--- config.mk ---
export PLATFORM = ihp-sg13g2
export DESIGN_NAME = ram_arbiter
export DESIGN_NICKNAME = d
export VERILOG_FILES = /design/src/rtl/conv_pkg.sv /design/src/rtl/rr_pick.sv /design/src/rtl/ram_arbiter.sv
export SDC_FILE = /design/constraint.sdc
export NUM_CORES = 1
export LEC_CHECK = 0
export CORE_UTILIZATION = 30
export CTS_BUF_LIST = sg13g2_buf_4 sg13g2_buf_8
export CTS_CLUSTER_DIAMETER = 80
export DETAILED_ROUTE_END_ITERATION = 16
export DONT_BUFFER_PORTS = 1
export SETUP_SLACK_MARGIN = 0.02
export SLEW_MARGIN = 0
export SYNTH_ARGS = -nofsm -noshare
export SYNTH_HDL_FRONTEND = slang
export SYNTH_SLANG_ARGS = --single-unit
--- constraint.sdc ---
create_clock -name clk -period 2 [get_ports clk]
set_clock_uncertainty 0.1 [all_clocks]
set_input_delay 0.2 -clock clk [delete_from_list [all_inputs] [get_ports clk]]
set_output_delay 0.2 -clock clk [all_outputs]
set_load 0.05 [all_outputs]
--- src/rtl/conv_pkg.sv ---
// Shared constants and types for the convolution RAM arbiter.
package conv_pkg;

    localparam int ADDR_W_DEF = 16;
    localparam int DATA_W_DEF = 10;
    localparam int N_REQ      = 3;

    localparam int REQ_HOST  = 0;
    localparam int REQ_FETCH = 1;
    localparam int REQ_WB    = 2;

    typedef enum logic {
        ARB_IDLE = 1'b0,
        ARB_OWN  = 1'b1
    } arb_state_e;

endpackage

--- src/rtl/rr_pick.sv ---
// Combinational round-robin pick: first set bit of req & ~excl at or above ptr, wrapping.
module rr_pick #(
    parameter int N  = 3,
    parameter int IW = (N > 1) ? $clog2(N) : 1
) (
    input  logic [N-1:0]  req,
    input  logic [IW-1:0] ptr,
    input  logic [N-1:0]  excl,
    output logic          valid,
    output logic [IW-1:0] idx
);

    logic [N-1:0] cand;

    always_comb begin
        cand  = req & ~excl;
        valid = 1'b0;
        idx   = '0;
        // Walk from farthest to nearest so the closest candidate to ptr wins.
        for (int k = N - 1; k >= 0; k--) begin
            if (cand[(int'(ptr) + k) % N]) begin
                valid = 1'b1;
                idx   = IW'((int'(ptr) + k) % N);
            end
        end
    end

endmodule

--- src/rtl/ram_arbiter.sv ---
// Round-robin arbiter sharing one single-port RAM between requesters, with
// per-grant burst limit, burst lock and read-return routing.
module ram_arbiter #(
    parameter int N_REQ     = conv_pkg::N_REQ,
    parameter int ADDR_W    = conv_pkg::ADDR_W_DEF,
    parameter int DATA_W    = conv_pkg::DATA_W_DEF,
    parameter int MAX_BURST = 16
) (
    input  logic                      clk,
    input  logic                      rstn,
    input  logic [N_REQ-1:0]          req,
    input  logic [N_REQ-1:0]          lock,
    input  logic [N_REQ-1:0]          we,
    input  logic [N_REQ*ADDR_W-1:0]   addr,
    input  logic [N_REQ*DATA_W-1:0]   wdata,
    output logic [N_REQ-1:0]          gnt,
    output logic [N_REQ-1:0]          rvalid,
    output logic [DATA_W-1:0]         rdata,
    output logic                      ram_en,
    output logic                      ram_we,
    output logic [ADDR_W-1:0]         ram_addr,
    output logic [DATA_W-1:0]         ram_wdata,
    input  logic [DATA_W-1:0]         ram_rdata,
    output logic                      busy
);

    import conv_pkg::*;

    localparam int IW    = (N_REQ > 1) ? $clog2(N_REQ) : 1;
    localparam int CNT_W = $clog2(MAX_BURST) + 1;
    localparam logic [CNT_W:0] BURST_LIM = (CNT_W + 1)'(MAX_BURST);

    arb_state_e       state_q, state_d;
    logic [IW-1:0]    owner_q, owner_d;
    logic [IW-1:0]    ptr_q, ptr_d;
    logic [CNT_W-1:0] cnt_q, cnt_d;
    logic [N_REQ-1:0] gnt_q, gnt_d;
    logic [N_REQ-1:0] rvalid_q, rvalid_d;

    logic [IW-1:0]    nxt_ptr, pick_ptr, pick_idx;
    logic [N_REQ-1:0] pick_excl, owner_oh;
    logic [CNT_W:0]   cnt_inc;
    logic             pick_vld, own_req, burst_end, release_own;

    // In OWN the pick starts past the owner and skips it, so a released
    // owner can never immediately re-win.
    rr_pick #(.N(N_REQ), .IW(IW)) u_pick (
        .req   (req),
        .ptr   (pick_ptr),
        .excl  (pick_excl),
        .valid (pick_vld),
        .idx   (pick_idx)
    );

    always_comb begin
        owner_oh          = '0;
        owner_oh[owner_q] = 1'b1;
        nxt_ptr     = (owner_q == IW'(N_REQ - 1)) ? '0 : owner_q + 1'b1;
        own_req     = (state_q == ARB_OWN) && req[owner_q];
        pick_ptr    = (state_q == ARB_OWN) ? nxt_ptr : ptr_q;
        pick_excl   = (state_q == ARB_OWN) ? owner_oh : '0;
        cnt_inc     = {1'b0, cnt_q} + 1'b1;
        burst_end   = cnt_inc >= BURST_LIM;
        release_own = !req[owner_q] || (burst_end && !lock[owner_q] && pick_vld);
    end

    assign ram_en    = own_req;
    assign ram_we    = own_req && we[owner_q];
    assign ram_addr  = addr[owner_q*ADDR_W +: ADDR_W];
    assign ram_wdata = wdata[owner_q*DATA_W +: DATA_W];
    assign gnt       = gnt_q;
    assign busy      = |gnt_q;
    assign rvalid    = rvalid_q;
    assign rdata     = (|rvalid_q) ? ram_rdata : '0;

    always_comb begin
        state_d  = state_q;
        owner_d  = owner_q;
        ptr_d    = ptr_q;
        cnt_d    = cnt_q;
        gnt_d    = gnt_q;
        rvalid_d = (own_req && !we[owner_q]) ? owner_oh : '0;
        case (state_q)
            ARB_IDLE: begin
                if (pick_vld) begin
                    state_d         = ARB_OWN;
                    owner_d         = pick_idx;
                    gnt_d           = '0;
                    gnt_d[pick_idx] = 1'b1;
                    cnt_d           = '0;
                end
            end
            ARB_OWN: begin
                if (release_own) begin
                    ptr_d = nxt_ptr;
                    cnt_d = '0;
                    gnt_d = '0;
                    if (pick_vld) begin
                        owner_d         = pick_idx;
                        gnt_d[pick_idx] = 1'b1;
                    end else begin
                        state_d = ARB_IDLE;
                    end
                end else if (req[owner_q] && cnt_inc <= BURST_LIM) begin
                    // Saturate so a long locked burst cannot wrap the count.
                    cnt_d = cnt_inc[CNT_W-1:0];
                end
            end
            default: state_d = ARB_IDLE;
        endcase
    end

    always_ff @(posedge clk or negedge rstn) begin
        if (!rstn) begin
            state_q  <= ARB_IDLE;
            owner_q  <= '0;
            ptr_q    <= '0;
            cnt_q    <= '0;
            gnt_q    <= '0;
            rvalid_q <= '0;
        end else begin
            state_q  <= state_d;
            owner_q  <= owner_d;
            ptr_q    <= ptr_d;
            cnt_q    <= cnt_d;
            gnt_q    <= gnt_d;
            rvalid_q <= rvalid_d;
        end
    end

endmodule

==> metrics.yaml, run 1 <==
outcome:
  status: "finished, final reports clean"
detailed_routing:
  routed_wl_mm: 8.78
  metal4_length_um: 172
  vias_per_cell: 6.24
  wl_per_cell_um: 29.7
  dr.pass1.iters: 4
  drc: 0
  wl_metal2_mm: 4.74
  dr_wl_metal3_mm: 3.86
  drtAntennaViolNets: 0
  vias: 1846
  drt-initial-drc-count: 80
global_route:
  grt_max_degree: 17
  antenna_found_initial: 0
  grt_pass1_vias: 1845
  grt.overflow.total: 0
  grt_usage_pct: 6.40
  grt_pass1_wl_mm: 12.7
clock_network:
  clock_path_buffers: 2
  insertion_delay_ps: 180
  htreeDepth: 2
  cts_buffers: 5
  cts_tree: "built"
  clock-root-buffer: "buf_4"
  clock-sinks: 16
  clkTransAtPathRegs_ps: 40
yosys:
  yosys_warnings: 1
  synth.distinct_cells: 29
  syn_inst: 250
  synth-seq-area-share_pct: 26.6
  synthesis.nets: 349
  synth.avg_cell_area_um2: 11.8
  netlist_area_mm2: 0.00294
  ys_seq_elements: 16
placement:
  pre_cts_slack_ps: 377
  gp_congestion: 0.620
  postPlaceCellArea_mm2: 0.00325
  hpwl_mm: 7.48
  port_buffers: 0
sta:
  timing.fmax_mhz: 548
  setup_viol: 0
  timing.final.crit_share_pct: 91.2
  setup_tns_ps: 0
  rsz0062_at_grt: "no"
  relSlewSlack_pct: 81.5
  fin_crit_ps: 1820
  hold_viol: 0
  drv_fanout: 0
  tightestPinTransition_ps: 464
  maxSlewViolCount: 0
  layout_setup_ws_ps: 176
power_and_ir_drop:
  ir_drop_mv: 5.13
  p_sw_uw: 1480
  power_density_mw_per_mm2: 810
  p_comb_share_pct: 67.9
  power.leakage_uw: 0.381
  pwr-share-clk_pct: 6.1
  power_switching_share_pct: 54.2
  p_seq_share_pct: 26.0
  internal_power_uw: 1250
cells_and_area:
  antenna_cells: 0
  area.growth.synth_to_final_pct: 14.5
  drive_above_1_share_pct: 9.12
  final_net_count: 397
  final_area_mm2: 0.00337
floorplanning:
  core_mm2: 0.00930
  rows: 25
  dieHeight_um: 134
  dieArea_mm2: 0.0180
  die_w_um: 134
  io_pins: 144
  nWellTaps: 0
  start_util_pct: 31.6
worst_setup_path:
  crit_arrival_ps: 1520
  crit_type: "reg2out"
  cp_max_fo: 8
  cp_data_required_time_ps: 1700
  cp-start-kind: "register"
  end_kind: "primary output"
job:
  maxCapViolations: 0
worst_hold_path:
  hp-class: "in2async"
-- area by class of cell --
type | count | area (um^2)
multi-input cells | 210 | 1980
repair buffers | 55 | 474
inverters | 10 | 54.4
flip-flops and latches | 16 | 784
fillers | 636 | 5930
clock buffers | 5 | 72.6
-- cell usage after synthesis, drive strengths merged --
library cell / n / area share (%)
and2: 31 / 9.6
nand3b: 1 / 0.43
nor4: 3 / 1.1
xor2: 2 / 0.99
a21o: 3 / 1.3
a22oi: 6 / 2.2
nor2: 6 / 1.5
nor3: 1 / 0.31
and3: 1 / 0.43
nand3: 5 / 1.5
nand2b: 4 / 1.2
inv: 10 / 1.8
a21oi: 35 / 11
a221oi: 2 / 0.99
or2: 1 / 0.31
or3: 1 / 0.43
nand2: 42 / 10
mux2: 9 / 5.5
o21ai: 37 / 11
dfrbpq: 16 / 27
xnor2: 2 / 0.99
nor2b: 16 / 4.9
and4: 1 / 0.49
buf: 14 / 4.1
nand4: 1 / 0.37
-- cell usage in the layout, fill, tap and decap left out, types with 2 or more instances in the layout --
master          n
buf_4           7
buf_1          32
dlygate4sd3_1   3
mux2_1          9
nand3_1         5
o21ai_1        37
a21o_1          3
a22oi_1         6
nand2_1        42
buf_2          18
a221oi_1        2
nor2b_1        16
dfrbpq_1       16
nor4_1          3
nor2_1          6
a21oi_1        34
and2_1         30
inv_1          10
xor2_1          2
nand2b_1        4
xnor2_1         2
-- worst max-delay path, cell delays in order (launching register included) --
cell      delay [ps]
dfrbpq_1         210
nor2b_1          260
buf_1            220
buf_2            160
buf_1            180
nand2_1           90
o21ai_1           50
buf_2            170
-- sequential cells by signal, indices dropped and copies added, names as in the netlist --
signal and flops:
state_q 1, rvalid 3, ptr_q 2, gnt 3, cnt_q 5, owner_q 2
-- layer usage --
layer | up-vias | part of all wire [%] | global-route usage, %
Metal1 | 961 | - | -
Metal2 | 830 | 54 | 16.2
Metal3 | 53 | 44 | 10.1
Metal4 | 2 | 2.0 | 0
Metal5 | - | 0.11 | 0
-- cells by family (layout without fill, tap and decap cells) --
family	count (synthesis)	after routing	synth area share, %
muxes	9	9	5.55
xor gates and xnor gates	4	4	1.97
and+or+nand+nor	114	114	33.0
DFF	16	16	26.6
AOI/OAI and AO/OA	83	83	26.9
buffers and inverters	24	70	5.92
-- power by group through the flow --
stage                     Sequential, uW  Combinational, uW  Clock (uW)
final                                709               1850         167
after global routing                 723               2000         186
after CTS                            711               1860         171
after detailed placement             717               1840           0
after global placement               715               1830           0
after floorplan                      697               1440           0
-- repair_timing --
item                                    CTS  global route
setup buffers                             0             0
hold endpoints to repair                  3             0
endpoints found under the setup margin    0             2
hold buffers                              3             0
gates resized for setup                   0             1
-- metrics by stage --
stage	utilization, %	hold slack (ps)	instances	power, uW
floorplan	-	160	250	2140
global placement	34.9	162	288	2550
detailed placement	34.9	162	288	2560
CTS	36.2	12.4	296	2740
global route	36.2	1.90	296	2910
finish	36.2	11.1	296	2730
-- path summary, 6_finish.rpt --
| path | start | end | slack (ps) | cells after the start |
|---|---|---|---|---|
| hold / removal | rstn | cnt_q[2] | 10 | 0 |
| setup / recovery | owner_q[1] | ram_wdata[9] | 180 | 7 |
| setup reg to reg | owner_q[0] | ptr_q[0] | 440 | 7 |
| min in group clk | req[1] | gnt[0] | 140 | 3 |
| max in group asynchronous | rstn | gnt[1] | 1760 | 0 |
| hold reg to reg | cnt_q[3] | cnt_q[3] | 210 | 2 |
(Power assumes the default switching activity.)
==> inputs of run 2 (changes only) <==
--- a/config.mk
+++ b/config.mk
@@ -8,6 +8,7 @@
 export CORE_UTILIZATION = 30
 export CTS_BUF_LIST = sg13g2_buf_4 sg13g2_buf_8
 export CTS_CLUSTER_DIAMETER = 80
+export CTS_CLUSTER_SIZE = 7
 export DETAILED_ROUTE_END_ITERATION = 16
 export DONT_BUFFER_PORTS = 1
 export SETUP_SLACK_MARGIN = 0.02
==> constraint.sdc (replaced) <==
create_clock -name clk -period 1.56 [get_ports clk]
set_clock_uncertainty 0.1 [all_clocks]
set_input_delay 0.156 -clock clk [delete_from_list [all_inputs] [get_ports clk]]
set_output_delay 0.156 -clock clk [all_outputs]
set_load 0.05 [all_outputs]
==> metrics.yaml, run 2 (same netlist as run 1, synthesis figures left out) <==
global_route:
  use_metal4_pct: 0  # unchanged
  grt.overflow.total: 0  # unchanged
  grtUsagemetal2_pct: 16.3  # was 16.2%
  grt_max_degree: 17  # unchanged
  grt_pass1_wl_mm: 12.7  # about the same
  gr-usage-metal3_pct: 10.2  # was 10.1%
  antenna_found_initial: 0  # unchanged
  grt_pass1_vias: 1800  # was 1845
  grt_usage_pct: 6.44  # was 6.40%
  busiest_layer: "Metal2"  # unchanged
worst_hold_path:
  hp-class: "in2reg"  # was in2async
  hold_path_depth: 3
floorplanning:
  rows: 25  # unchanged
  io_pins: 144  # unchanged
  core_mm2: 0.00930  # unchanged
  start_util_pct: 31.6  # unchanged
  dieHeight_um: 134  # unchanged
  nWellTaps: 0  # unchanged
  dieArea_mm2: 0.0180  # unchanged
  die_w_um: 134  # unchanged
cells_and_area:
  antenna_cells: 0  # unchanged
  fin_cells: 313  # was 296
  final_area_mm2: 0.00390  # was 0.00337 mm^2
  top_register: "cnt_q"  # unchanged
  final_cell_mix: "40 x nand2_1, 37 x o21ai_1, 34 x a21oi_1, 30 x and2_1, 29 x buf_1"  # was 42 x nand2_1, 37 x o21ai_1, 34 x a21oi_1, 32 x buf_1, 30 x and2_1
  largest_reg_flops: 5  # unchanged
  area.growth.synth_to_final_pct: 32.5  # was 14.5%
  final_common_cell: "nand2_1"  # unchanged
  drive_above_1_share_pct: 16.3  # was 9.12%
  final_net_count: 414  # was 397
clock_network:
  clock-sinks: 16  # unchanged
  cts_buffers: 5  # unchanged
  cts_tree: "built"  # unchanged
  insertion_delay_ps: 190  # was 180 ps
  clkTransAtPathRegs_ps: 30  # was 40 ps
  htreeDepth: 2  # unchanged
  clock_path_buffers: 2  # unchanged
  clock-root-buffer: "buf_4"  # unchanged
worst_setup_path:
  timing.rr.start: "owner_q[0]"  # unchanged
  rrSetupSlack_ps: 140  # was 440 ps
  reg2reg_to: "ptr_q[1]"  # was ptr_q[0]
  cp-start-kind: "register"  # unchanged
  cp_data_required_time_ps: 1300  # was 1700 ps
  max_stage_delay_ps: 290  # was 260 ps
  crit_type: "reg2out"  # unchanged
  cp_max_fo: 6  # was 8
  end_kind: "primary output"  # unchanged
  endpoint: "rdata[8]"  # was ram_wdata[9]
  reg2reg_depth: 6  # was 7
  critPathMostFrequentCell: "buf_1"
  critPathSlowestCell: "dfrbpq_1"  # was nor2b_1
  crit_chain: "nor3_1 > buf_1 > nor2b_1 > buf_1"  # was nor2b_1 > buf_1 > buf_2 > buf_1 > nand2_1 > o21ai_1 > buf_2
  crit_arrival_ps: 1190  # was 1520 ps
  cp-startpoint: "rvalid[0]"  # was owner_q[1]
sta:
  maxSlewViolCount: 0  # unchanged
  worst_hold_slack_ps: 107  # was 11.1 ps
  tightestPinTransition_ps: 293  # was 464 ps
  fin_crit_ps: 1440
  rsz0062_at_grt: "no"  # unchanged
  timing.fmax_mhz: 693
  setup_viol: 0  # unchanged
  layout_setup_ws_ps: 118  # was 176 ps
  timing.final.crit_share_pct: 92.5
  drv_fanout: 0  # unchanged
  relSlewSlack_pct: 88.3  # was 81.5%
  setup_tns_ps: 0  # unchanged
  hold_viol: 0  # unchanged
detailed_routing:
  dr_wl_metal3_mm: 3.99  # was 3.86 mm
  wl_per_cell_um: 28.8  # was 29.7 um
  drc: 0  # unchanged
  drtAntennaViolNets: 0  # unchanged
  drt-initial-drc-count: 103  # was 80
  vias: 1854  # was 1846
  wl_metal2_mm: 4.83  # was 4.74 mm
  metal4_length_um: 197  # was 172 um
  dr.pass1.iters: 4  # unchanged
  vias_per_cell: 5.92  # was 6.24
  routed_wl_mm: 9.02  # was 8.78 mm
power_and_ir_drop:
  power_density_mw_per_mm2: 1060  # was 810 mW/mm^2
  ir_drop_mv: 9.92  # was 5.13 mV
  power.leakage_uw: 0.361  # was 0.381 uW
placement:
  port_buffers: 0  # unchanged
  postPlaceCellArea_mm2: 0.00369  # was 0.00325 mm^2
  gp_congestion: 0.627  # was 0.620
  hpwl_mm: 7.64  # was 7.48 mm
  dp.cells: 299  # was 288
  pre_cts_slack_ps: 141  # was 377 ps
outcome:
  status: "finished, final reports clean"  # unchanged
job:
  maxCapViolations: 0  # unchanged
==> run 2: changes by cell type in the layout (fill, tap and decap cells not counted), sizes merged <==
cell and change:
dlygate4sd3 +1, buf +16
==> run 2: final cells by class <==
type,instances,area (um^2)
Timing Repair Buffer,72,989
Inverter,10,54.4
Sequential cell,16,787
Fill cell,607,5400
Multi-Input combinational cell,210,2000
Clock buffer,5,72.6
==> run 2: stage by stage <==
stage / utilization [%] / power, uW
2_1_floorplan: - / 2740
3_3_place_gp: 39.7 / 3820
3_5_place_dp: 39.7 / 3850
4_1_cts: 41.2 / 4080
5_1_grt: 41.9 / 4360
6_report: 41.9 / 4130
==> run 2: what timing repair did <==
item / CTS / global route
cloned: 0 / 0
hold buffers: 4 / 0
endpoints found under the setup margin: 27 / 32
pin swaps: 0 / 3
setup buffers: 0 / 3
hold endpoints to repair: 19 / 0
gates resized for setup: 3 / 10
==> run 2: worst min-delay path by stage <==
stage,startpoint,end,slack [ps]
final,req[1],gnt[0],110
after global routing,req[1],gnt[0],140
after CTS,req[1],gnt[0],110
after detailed placement,we[2],rvalid[2],120
after global placement,we[1],rvalid[1],120
after floorplan,we[0],rvalid[0],120
==> run 2: critical path: cells and delay by family, from the launching register on <==
family                 cells  cell delay, ps
buffers and inverters      2             370
and+or+nand+nor            2             330
DFF                        1             290
==> run 2: routing by layer <==
layer   up-vias  share of wire, %
Metal5        -                 0
Metal4        0               2.2
Metal3       41                44
Metal2      819                54
Metal1      994                 -
==> run 2: report_power, final <==
group | switching (uW) | internal [uW]
logic | 1740 | 1240
clock network | 95.5 | 117
registers | 179 | 753
total | 2010 | 2110
==> inputs of run 3 (changes only) <==
==> constraint.sdc (replaced) <==
create_clock -name clk -period 1.6 [get_ports clk]
set_clock_uncertainty 0.1 [all_clocks]
set_input_delay 0.16 -clock clk [delete_from_list [all_inputs] [get_ports clk]]
set_output_delay 0.16 -clock clk [all_outputs]
set_load 0.05 [all_outputs]
==> metrics.yaml, run 3 (same netlist as run 1, synthesis figures left out) <==
cells_and_area:
  final_cell_mix: "41 x nand2_1, 37 x o21ai_1, 35 x buf_1, 34 x a21oi_1, 30 x and2_1"  # was 40 x nand2_1, 37 x o21ai_1, 34 x a21oi_1, 30 x and2_1, 29 x buf_1
  fin_cells: 319  # was 313
  fin_util_pct: 42.3  # was 41.9%
  drive_above_1_share_pct: 15.7  # was 16.3%
  final_common_cell: "nand2_1"  # unchanged
  antenna_cells: 0  # unchanged
  top_register: "cnt_q"  # unchanged
  final_net_count: 420  # was 414
  largest_reg_flops: 5  # unchanged
  area.growth.synth_to_final_pct: 33.7  # was 32.5%
power_and_ir_drop:
  p_comb_share_pct: 72.5  # was 72.2%
  power_density_mw_per_mm2: 1030  # was 1060 mW/mm^2
  pwr-share-clk_pct: 5.1  # was 5.2%
  power.leakage_uw: 0.362  # was 0.361 uW
  power_switching_share_pct: 48.8  # was 48.7%
  p_sw_uw: 1970  # was 2010 uW
  ir_drop_mv: 18.9  # was 9.92 mV
  p_seq_share_pct: 22.5  # was 22.6%
  power_uw: 4040  # was 4130 uW
  internal_power_uw: 2070  # was 2110 uW
sta:
  fin_crit_ps: 1490
  rsz0062_at_grt: "no"  # unchanged
  drv_fanout: 0  # unchanged
  timing.final.crit_share_pct: 93.1
  timing.fmax_mhz: 671
  maxSlewViolCount: 0  # unchanged
  hold_viol: 0  # unchanged
  relSlewSlack_pct: 89.3  # was 88.3%
  setup_tns_ps: 0  # unchanged
  setup_viol: 0  # unchanged
  layout_setup_ws_ps: 110  # was 118 ps
  tightestPinTransition_ps: 269  # was 293 ps
detailed_routing:
  drc: 0  # unchanged
  wl_per_cell_um: 29.2  # was 28.8 um
  vias: 1872  # was 1854
  vias_per_cell: 5.87  # was 5.92
  routed_wl_mm: 9.30  # was 9.02 mm
  drt-initial-drc-count: 124  # was 103
  drtAntennaViolNets: 0  # unchanged
  dr.pass1.iters: 4  # unchanged
global_route:
  grt_usage_pct: 6.74  # was 6.44%
  antenna_found_initial: 0  # unchanged
  grt_max_degree: 17  # unchanged
  grt_pass1_wl_mm: 13.3  # was 12.7 mm
  grt_pass1_vias: 1906  # was 1800
  grt.overflow.total: 0  # unchanged
job:
  maxCapViolations: 0  # unchanged
worst_setup_path:
  crit_chain: "buf_8 > buf_4 > buf_1 > buf_8 > buf_1 > and2_1 > a21oi_1 > o21ai_1 > buf_4"  # was nor3_1 > buf_1 > nor2b_1 > buf_1
  rrSetupSlack_ps: 140  # about the same
  reg2reg_to: "ptr_q[0]"  # was ptr_q[1]
  timing.rr.start: "owner_q[1]"  # was owner_q[0]
  cp-start-kind: "register"  # unchanged
  cp_max_fo: 8  # was 6
  critPathSlowestCell: "dfrbpq_2"  # was dfrbpq_1
  crit_arrival_ps: 1230  # was 1190 ps
  end_kind: "primary output"  # unchanged
  reg2reg_depth: 7  # was 6
  crit_type: "reg2out"  # unchanged
  cp_data_required_time_ps: 1340  # was 1300 ps
  max_stage_delay_ps: 210  # was 290 ps
floorplanning:
  dieArea_mm2: 0.0180  # unchanged
  nWellTaps: 0  # unchanged
  io_pins: 144  # unchanged
  dieHeight_um: 134  # unchanged
  rows: 25  # unchanged
  core_mm2: 0.00930  # unchanged
  die_w_um: 134  # unchanged
  start_util_pct: 31.6  # unchanged
clock_network:
  cts_buffers: 5  # unchanged
  clkTransAtPathRegs_ps: 40  # was 30 ps
  clock_path_buffers: 2  # unchanged
  clock-root-buffer: "buf_4"  # unchanged
  insertion_delay_ps: 180  # was 190 ps
  cts_tree: "built"  # unchanged
  clock-sinks: 16  # unchanged
  htreeDepth: 2  # unchanged
worst_hold_path:
  hold_path_depth: 3  # unchanged
  hold_path_end: "gnt[0]"  # unchanged
  min_from: "req[1]"  # unchanged
  hp-class: "in2reg"  # unchanged
placement:
  dp.cells: 304  # was 299
  pre_cts_slack_ps: 62.8  # was 141 ps
  port_buffers: 0  # unchanged
  gp_congestion: 0.602  # was 0.627
  hpwl_mm: 7.74  # was 7.64 mm
outcome:
  status: "finished, final reports clean"  # unchanged
==> run 3: cell types whose count changed in the layout (fill, tap and decap cells not counted), moves of 2 or more <==
cell / previous run / this run
buf_2: 8 / 13
buf_8: 21 / 23
buf_1: 29 / 35
buf_4: 15 / 8
==> run 3: final cells by class <==
cell class	count	area, um^2
Inverter	10	54.4
Multi-Input combinational cell	210	2000
Timing Repair Buffer	78	1020
Sequential cell	16	786
Fill cell	600	5360
Clock buffer	5	72.6
==> run 3: power by group through the flow <==
stage | registers [uW] | logic, uW | clock network (uW)
after floorplan | 871 | 1800 | 0
after global placement | 904 | 2790 | 0
after detailed placement | 909 | 2810 | 0
after CTS | 906 | 2860 | 212
after global routing | 921 | 3110 | 235
final | 907 | 2930 | 205
==> run 3: how the worst max path moves through the flow <==
stage                from           end  cells past startpoint
2_1_floorplan  owner_q[1]  ram_addr[10]                      5
3_3_place_gp   owner_q[0]  ram_wdata[0]                      6
3_5_place_dp   owner_q[1]   ram_addr[2]                      9
4_1_cts        owner_q[1]   ram_addr[2]                      9
5_1_grt        owner_q[1]  ram_addr[10]                      9
6_report       owner_q[1]  ram_addr[10]                      9
==> run 3: per-stage QoR <==
stage | instance area [um^2] | hold WS, ps
floorplan | 2940 | 120
global placement | 3680 | 123
detailed placement | 3680 | 122
CTS | 3850 | 110
global route | 3940 | 142
finish | 3940 | 114
==> run 3: repair_timing <==
action | in CTS | in global routing
cloned | 0 | 0
hold buffers | 4 | 0
setup buffers | 0 | 4
resized for setup | 10 | 8
pin swaps | 1 | 2
hold endpoints to repair | 19 | 0
endpoints found under the setup margin | 23 | 28
==> run 3: per-layer routing <==
layer | GRT usage [%] | up-vias | wire length (um)
Metal1 | - | 1005 | -
Metal3 | 10.5 | 28 | 4090
Metal4 | 0 | 0 | 144
Metal2 | 17.2 | 839 | 5060
Metal5 | 0 | - | 0
==> run 3: worst max-delay path, delay by kind of cell, from the launching register on <==
family          cells  cell delay (ps)
compound gates      2              140
buf+inv             6              610
flops               1              210
simple gates        1               80
